$ cat src/rtl/add_pipe_seg_if.sv
// Handshake and data bundle for the segmented adder pipeline.
// The issuing unit drives the master modport; the adder sits on the slave side.
interface add_pipe_seg_if #(
    parameter int DATA_LEN = 32,
    parameter int TAG_LEN  = 4
);
    logic                in_valid;
    logic                in_ready;
    logic [DATA_LEN-1:0] OP_A;
    logic [DATA_LEN-1:0] OP_B;
    logic                Cin;
    logic                sub;
    logic [TAG_LEN-1:0]  in_tag;
    logic                out_valid;
    logic                out_ready;
    logic [DATA_LEN-1:0] Sum;
    logic                Cout;
    logic                ovf;
    logic                zero;
    logic [TAG_LEN-1:0]  out_tag;

    modport master (
        output in_valid, OP_A, OP_B, Cin, sub, in_tag, out_ready,
        input  in_ready, out_valid, Sum, Cout, ovf, zero, out_tag
    );

    modport slave (
        input  in_valid, OP_A, OP_B, Cin, sub, in_tag, out_ready,
        output in_ready, out_valid, Sum, Cout, ovf, zero, out_tag
    );
endinterface

$ cat src/rtl/add_pipe_seg.sv
// Pipelined segmented adder/subtractor. Stage k resolves bits
// [k*SEG_LEN +: SEG_LEN]; the last stage register doubles as the output
// register, so Sum/Cout/ovf/zero/out_tag are all flop outputs. The whole
// pipeline advances together whenever the output slot is empty or being taken.
module add_pipe_seg #(
    parameter int DATA_LEN = 32,
    parameter int SEG_LEN  = 8,
    parameter int TAG_LEN  = 4
) (
    input  logic          clk,
    input  logic          rst,
    input  logic          flush,
    add_pipe_seg_if.slave bus
);
    localparam int NSEG = DATA_LEN / SEG_LEN;
    localparam int LAST = NSEG - 1;

    // Per-stage state: operands travel with the op so later stages can pick
    // their own segment; already-resolved sum segments accumulate in s_r.
    logic [DATA_LEN-1:0] a_r   [NSEG];
    logic [DATA_LEN-1:0] b_r   [NSEG];
    logic [DATA_LEN-1:0] s_r   [NSEG];
    logic                c_r   [NSEG];
    logic                v_r   [NSEG];
    logic [TAG_LEN-1:0]  tag_r [NSEG];
    logic                ovf_r;
    logic                zero_r;

    // Stage inputs (what each stage will capture on an advancing edge).
    logic [DATA_LEN-1:0] a_in_s   [NSEG];
    logic [DATA_LEN-1:0] b_in_s   [NSEG];
    logic [DATA_LEN-1:0] s_in_s   [NSEG];
    logic                c_in_s   [NSEG];
    logic                v_in_s   [NSEG];
    logic [TAG_LEN-1:0]  tag_in_s [NSEG];

    // Stage results.
    logic [SEG_LEN:0]    seg_sum_s [NSEG];
    logic [DATA_LEN-1:0] s_nxt_s   [NSEG];
    logic                c_nxt_s   [NSEG];
    logic                ovf_nxt_s;
    logic                zero_nxt_s;
    logic                en_s;

    // The pipeline moves only when the output slot is free or being drained.
    assign en_s = !v_r[LAST] || bus.out_ready;

    // Stage 0 takes the new operation (B already inverted for subtract);
    // every later stage takes the registers of the stage before it.
    always_comb begin
        a_in_s[0]   = bus.OP_A;
        b_in_s[0]   = bus.sub ? ~bus.OP_B : bus.OP_B;
        s_in_s[0]   = {DATA_LEN{1'b0}};
        c_in_s[0]   = bus.Cin;
        v_in_s[0]   = bus.in_valid;
        tag_in_s[0] = bus.in_tag;
        for (int k = 1; k < NSEG; k++) begin
            a_in_s[k]   = a_r[k-1];
            b_in_s[k]   = b_r[k-1];
            s_in_s[k]   = s_r[k-1];
            c_in_s[k]   = c_r[k-1];
            v_in_s[k]   = v_r[k-1];
            tag_in_s[k] = tag_r[k-1];
        end
    end

    // Each stage adds its own segment with the incoming carry and splices the
    // result into the partial sum it carries forward.
    always_comb begin
        for (int k = 0; k < NSEG; k++) begin
            seg_sum_s[k] = {1'b0, a_in_s[k][k*SEG_LEN +: SEG_LEN]}
                         + {1'b0, b_in_s[k][k*SEG_LEN +: SEG_LEN]}
                         + {{SEG_LEN{1'b0}}, c_in_s[k]};
            s_nxt_s[k] = s_in_s[k];
            s_nxt_s[k][k*SEG_LEN +: SEG_LEN] = seg_sum_s[k][SEG_LEN-1:0];
            c_nxt_s[k] = seg_sum_s[k][SEG_LEN];
        end
    end

    // Flags are formed as the final segment resolves so they register with Sum.
    always_comb begin
        ovf_nxt_s  = (a_in_s[LAST][DATA_LEN-1] == b_in_s[LAST][DATA_LEN-1])
                  && (s_nxt_s[LAST][DATA_LEN-1] != a_in_s[LAST][DATA_LEN-1]);
        zero_nxt_s = ~|s_nxt_s[LAST];
    end

    // Pipeline registers: reset clears everything, flush drops valid bits only,
    // and data moves only alongside a valid op so bubbles never disturb Sum.
    always_ff @(posedge clk) begin
        if (rst) begin
            for (int k = 0; k < NSEG; k++) begin
                v_r[k]   <= 1'b0;
                a_r[k]   <= {DATA_LEN{1'b0}};
                b_r[k]   <= {DATA_LEN{1'b0}};
                s_r[k]   <= {DATA_LEN{1'b0}};
                c_r[k]   <= 1'b0;
                tag_r[k] <= {TAG_LEN{1'b0}};
            end
            ovf_r  <= 1'b0;
            zero_r <= 1'b0;
        end else if (flush) begin
            for (int k = 0; k < NSEG; k++) begin
                v_r[k] <= 1'b0;
            end
        end else if (en_s) begin
            for (int k = 0; k < NSEG; k++) begin
                v_r[k] <= v_in_s[k];
                if (v_in_s[k]) begin
                    a_r[k]   <= a_in_s[k];
                    b_r[k]   <= b_in_s[k];
                    s_r[k]   <= s_nxt_s[k];
                    c_r[k]   <= c_nxt_s[k];
                    tag_r[k] <= tag_in_s[k];
                end
            end
            if (v_in_s[LAST]) begin
                ovf_r  <= ovf_nxt_s;
                zero_r <= zero_nxt_s;
            end
        end
    end

    assign bus.in_ready  = en_s;
    assign bus.out_valid = v_r[LAST];
    assign bus.Sum       = s_r[LAST];
    assign bus.Cout      = c_r[LAST];
    assign bus.ovf       = ovf_r;
    assign bus.zero      = zero_r;
    assign bus.out_tag   = tag_r[LAST];
endmodule

$ cat src/flat_wrapper.sv
// flat-port wrapper written by rule: the top's interface ports become plain ports
module add_pipe_seg_flat 
#(
    parameter int DATA_LEN = 32,
    parameter int SEG_LEN  = 8,
    parameter int TAG_LEN  = 4
)
  (clk, rst, flush, bus_in_valid, bus_OP_A, bus_OP_B, bus_Cin, bus_sub, bus_in_tag, bus_out_ready, bus_in_ready, bus_out_valid, bus_Sum, bus_Cout, bus_ovf, bus_zero, bus_out_tag);
  add_pipe_seg_if #(.DATA_LEN(DATA_LEN), .TAG_LEN(TAG_LEN)) bus_i ();
  input  logic clk;
  input  logic rst;
  input  logic flush;
  input wire logic [$bits(bus_i.in_valid)-1:0] bus_in_valid;
  input wire logic [$bits(bus_i.OP_A)-1:0] bus_OP_A;
  input wire logic [$bits(bus_i.OP_B)-1:0] bus_OP_B;
  input wire logic [$bits(bus_i.Cin)-1:0] bus_Cin;
  input wire logic [$bits(bus_i.sub)-1:0] bus_sub;
  input wire logic [$bits(bus_i.in_tag)-1:0] bus_in_tag;
  input wire logic [$bits(bus_i.out_ready)-1:0] bus_out_ready;
  output wire logic [$bits(bus_i.in_ready)-1:0] bus_in_ready;
  output wire logic [$bits(bus_i.out_valid)-1:0] bus_out_valid;
  output wire logic [$bits(bus_i.Sum)-1:0] bus_Sum;
  output wire logic [$bits(bus_i.Cout)-1:0] bus_Cout;
  output wire logic [$bits(bus_i.ovf)-1:0] bus_ovf;
  output wire logic [$bits(bus_i.zero)-1:0] bus_zero;
  output wire logic [$bits(bus_i.out_tag)-1:0] bus_out_tag;
  assign bus_i.in_valid = bus_in_valid;
  assign bus_i.OP_A = bus_OP_A;
  assign bus_i.OP_B = bus_OP_B;
  assign bus_i.Cin = bus_Cin;
  assign bus_i.sub = bus_sub;
  assign bus_i.in_tag = bus_in_tag;
  assign bus_i.out_ready = bus_out_ready;
  assign bus_in_ready = bus_i.in_ready;
  assign bus_out_valid = bus_i.out_valid;
  assign bus_Sum = bus_i.Sum;
  assign bus_Cout = bus_i.Cout;
  assign bus_ovf = bus_i.ovf;
  assign bus_zero = bus_i.zero;
  assign bus_out_tag = bus_i.out_tag;
  add_pipe_seg #(.DATA_LEN(DATA_LEN), .SEG_LEN(SEG_LEN), .TAG_LEN(TAG_LEN)) u_core (.clk(clk), .rst(rst), .flush(flush), .bus(bus_i));
endmodule
$ cat config.mk
export PLATFORM = asap7
export DESIGN_NAME = add_pipe_seg_flat
export DESIGN_NICKNAME = d
export VERILOG_FILES = /design/src/rtl/add_pipe_seg_if.sv /design/src/rtl/add_pipe_seg.sv /design/src/flat_wrapper.sv
export SDC_FILE = /design/constraint.sdc
export NUM_CORES = 1
export LEC_CHECK = 0
export BUFFER_PORTS_ARGS = -buffer_cell BUFx2_ASAP7_75t_R
export CAP_MARGIN = 20
export CORE_MARGIN = 1
export CORE_UTILIZATION = 38
export CORNER = TC
export CTS_CLUSTER_DIAMETER = 30
export DETAILED_ROUTE_END_ITERATION = 7
export PLACE_DENSITY = 0.6
export SYNTH_ARGS = -nofsm -noshare
export SYNTH_HDL_FRONTEND = slang
export SYNTH_SLANG_ARGS = --single-unit
$ cat constraint.sdc
# times in ps, capacitances in fF
create_clock -name clk -period 1130 [get_ports clk]
set_clock_uncertainty 10 [all_clocks]
set_input_delay 226 -clock clk [delete_from_list [all_inputs] [get_ports clk]]
set_output_delay 226 -clock clk [all_outputs]
set_load 0.5 [all_outputs]
; Yosys cells after proc, flatten, opt, wreduce, memory -nomap -nowiden
; Memory sizes are Yosys's and may differ from the RTL's.
; Cells that the tools add are included.
[word_totals]
ram_bits = 408
inputBits = 75
mem_count = 6
wordCells = 112
ff_bits = 2
out_inout_bits = 41
[mem_list]
columns = name, words, width, read_ports, rd_ports_with_merged_regs, write_ports, line
row1 = u_core.a_r, 4, 32, 3, 0, 4, add_pipe_seg.sv:20  ; logic [DATA_LEN-1:0] a_r [NSEG];
row2 = u_core.b_r, 4, 32, 3, 0, 4, add_pipe_seg.sv:21  ; logic [DATA_LEN-1:0] b_r [NSEG];
row3 = u_core.s_r, 4, 32, 4, 0, 4, add_pipe_seg.sv:22  ; logic [DATA_LEN-1:0] s_r [NSEG];
row4 = u_core.tag_r, 4, 4, 4, 0, 4, add_pipe_seg.sv:25  ; logic [TAG_LEN-1:0] tag_r [NSEG];
row5 = u_core.c_r, 4, 1, 4, 0, 4, add_pipe_seg.sv:23  ; logic c_r [NSEG];
row6 = u_core.v_r, 4, 1, 4, 0, 4, add_pipe_seg.sv:24  ; logic v_r [NSEG];
[classes]
reduce_logical = 6
n_addsub = 8
n_eq_ne = 2
mux = 58
bitwise_logic = 30
[op_table]
columns = operator, n
row1 = 2-to-1 mux 32 bit, 13
row2 = 2-to-1 mux 1 bit, 41
row3 = adder 8 x 8 -> 9 bit, 4
row4 = adder 9 x 1 -> 9 bit, 4
row5 = inverter 32 bit, 1
row6 = OR reduction 32 bit, 1
row7 = OR 1 bit, 28
row8 = 2-to-1 mux 4 bit, 4
row9 = AND reduction 3 bit, 1
row10 = zero test 1 bit, 2
row11 = == test 1 bit, 1
row12 = logical AND 1 bit, 1
row13 = logical OR 1 bit, 1
row14 = inequality test 1 bit, 1
row15 = inverter 1 bit, 1

; Longest topological paths before layout
; An unclocked memory read counts as a cell.
[depth]
ltp_word = 8
depth_mapped = 13

; Worst setup path before layout
; OpenSTA, ideal clock, no wires.
[synth_path]
path_type = input port to flip-flop
startpoint = input port bus_sub
endpoint = memory u_core.s_r[0][6]
n_path_buf = 3
arrival_time_ps = 629.9
path_slack_ps = 468.8
setup_ps = 21.3
stages = 13
cell_sequence = BUFx12f > BUFx2 > BUFx2 > XOR2x2 > FAx1 > INVx1 > FAx1 > NAND2x1 > MAJx2 > AO22x1 > OA211x2 > XNOR2x2 > OAI21x1
[synth_rtl]
columns = element, line
row1 = "start, declared", flat_wrapper.sv:17  ; input wire logic [$bits(bus_i.sub)-1:0] bus_sub;
row2 = "end, declared", add_pipe_seg.sv:22

==> impl_metrics.csv <==
group,metric,value,unit
global_routing,gr-usage-all-layers,0.06993,
place,port_buffers,115,
clock_network,tritoncts,"built",
critical_path,slowest_delay,64,ps
yosys,yosys.cell_count.top_type,"DFFHQNx1",
final_layout,nets,1107,
critical_path,slowest_stage,"OA21x2",
timing,maxSlewViolCount,63,
critical_path,regToRegSetupSlack,703,ps
critical_path,critPathTopFamily,"simple AND/OR/NAND/NOR gates",
global_routing,grt_max_degree,99,
power,ir_drop,0.0007105,V
clock_network,clk_pin_slew,16,ps
timing,fin_crit_sh,0.5288,
final_layout,layout-drive-gt1-share,0.3385,
timing,worst_slew_pin_slew,423.9,ps
route,drt-total-wl,2.584,mm
yosys,synth.distinct_cells,40,
critical_path,path_max_fanout,98,
yosys,postSynthAreaPerCell,0.1470,um^2
critical_path,crit_buf_inv,2,
route,drc_errors,0,
clock_network,cts_buffers,25,
floorplanning,rows,70,
critical_path,crit_type,"in -> reg",
global_routing,gr-total-overflow,0,
floorplanning,die_w,21.09,um
clock_network,clk_latency,99,ps
critical_path,arrival,668,ps
power,power_density,3051,mW/mm^2
yosys,synthArstFlopShare,0,
timing,hold_violations,0,
floorplanning,die_y,21.09,um
critical_path,path_cells,"BUFx4, NOR2x1, NAND2x1, OR2x2, BUFx6f, OA21x2",
critical_path,setup.worst_path.start_class,"primary input",
yosys,yosysTopAreaCellShare,0.4254,
clock_network,ctsResizeCount,0,
yosys,ys_ff_latch,202,
critical_path,end_kind,"register",
yosys,synth_flop_cell,"DFFHQNx1",
timing,max_freq,1674,MHz
place,post-dp-hpwl,1.797,mm
timing,finalSetupTns,0,ps
run_status,violations,"max-slew violations",
critical_path,required,1201,ps
route,first_pass_iters,4,
floorplanning,dieArea,444.7,um^2
floorplanning,start_util,0.3843,
yosys,syn_area,138.5,um^2
route,ant_nets,0,
clock_network,cts_root_buf,"BUFx4",
final_layout,diodes,0,
floorplanning,core_area,360.3,um^2
timing,maxSlewHeadroom,-0.3247,
route,wl_per_cell,2.190,um
route,viasPerCell,7.170,
yosys,ys_top_cells_by_count,"202 x DFFHQNx1, 159 x OAI21x1, 132 x OR3x1",
clock_network,cts_setup_buffers,0,
clock_network,cts_buffer_depth,3,
global_routing,grt_pass1_wl,4.040,mm
yosys,syn-num-nets,1027,
clock_network,ctsHtreeMaxLevel,1,
timing,setup_violations,0,
timing,min_period,597.5,ps
min_path,hp-class,"reg -> reg",
flow_run,drv_cap,0,
route,drt_iter0_drc,282,
clock_network,ctsHoldBuffers,0,
final_layout,fillers,1784,
floorplanning,pin_count,116,
place,gp_congestion,0.5544,
yosys,ys_top_cells_by_area,"DFFHQNx1 43%, OAI21x1 13%, OR3x1 8.3%",
yosys,seq_area_frac_synth,0.4254,
run_status,outcome,"finished, violations left",
final_layout,area_delta_synth_final,10.50,%
yosys,synth-warning-count,1,
timing,rsz0062_at_grt,"no",
route,via_count,8461,
global_routing,grt_pass1_vias,7720,
yosys,yosys.area.top_type,"DFFHQNx1",
power,leakage,137.8,nW
yosys,syn_inst,942,
clock_network,cts_sinks,202,
final_layout,final_util,0.4247,
## flip-flops by register name (all words and copies together), names as in the netlist
register	flops
u_core.bus.ovf	1
u_core.s_r	80
u_core.a_r	48
u_core.tag_r	16
u_core.v_r	4
u_core.c_r	4
u_core.b_r	48
u_core.bus.zero	1
## power by group
part,internal (mW),switching (mW),leakage [nW]
Clock,0.112,0.0761,9.21
Sequential,0.221,0.00640,44.6
Combinational,0.0264,0.0250,84.1
## cell usage in the layout (no fill, tap or decap), drive strengths merged
cell type    n
AND2        11
AND3         6
AND4         6
AND5         4
AO21        13
AO211        1
AO22         4
AO221        3
AO31         7
AO32         1
AOI21        3
AOI211       2
BUF        165
DFFHQN     202
FA          10
INV         73
MAJ         27
NAND2       16
NAND3        3
NOR2        11
NOR3         4
OA21        34
OA211        7
OA22         2
OA221        1
OA31         3
OA33         1
OAI21      159
OAI22       38
OR2         18
OR3        132
OR4          1
XNOR2       62
XOR2        10
## through the flow
step	std cells	instance area [um^2]	worst slack, ps	power, mW	hold slack [ps]
2_1_floorplan	942	138.5	468.8	0.2761	39.34
3_3_place_gp	1135	146.1	439.8	0.2849	40.18
3_5_place_dp	1135	146.1	436.0	0.2851	40.37
4_1_cts	1180	153.0	531.9	0.4697	31.29
5_1_grt	1180	153.0	524.4	0.4795	31.93
6_report	1180	153.0	532.5	0.4668	31.43
## routing by layer
layer  wire length, um  vias up  share of wire  global-route usage
M1                   -     3395              -                   -
M2                1238     4676           0.48              0.1905
M3                1080      298           0.42              0.1182
M4                 176       92          0.068             0.02017
M5                  88        0          0.034             0.01601
M6                   0        0              0                   0
M7                   0        -              0                   0
## final cells by class
type                       count  area, um^2  share of cell area
tap                          140       4.082             0.02668
clock inverter                 1      0.1166           0.0007623
sequential                   202       58.90              0.3850
inverter                      72       3.208             0.02096
clock buffer                  44       6.765             0.04422
multi-input combinational    600       70.93              0.4636
timing repair buffer         121       8.996             0.05880
## kinds of logic after synthesis
group	synth area share
AOI/OAI and AO/OA	0.2490
and+or+nand+nor	0.1393
DFF	0.4254
buffers and inverters	0.06244
xor gates and xnor gates	0.08350
adders and majority gates	0.04033
## worst paths after layout
check / cells after the start / start / to
worst max-delay path: 6 / rst / u_core.tag_r[0][0]
worst min-delay path: 1 / u_core.tag_r[1][2] / u_core.tag_r[2][2]
worst max register to register: 6 / u_core.v_r[3] / u_core.tag_r[0][0]
worst min register to register: 1 / u_core.tag_r[1][2] / u_core.tag_r[2][2]
Note: power is estimated with default switching activity, not from simulation.
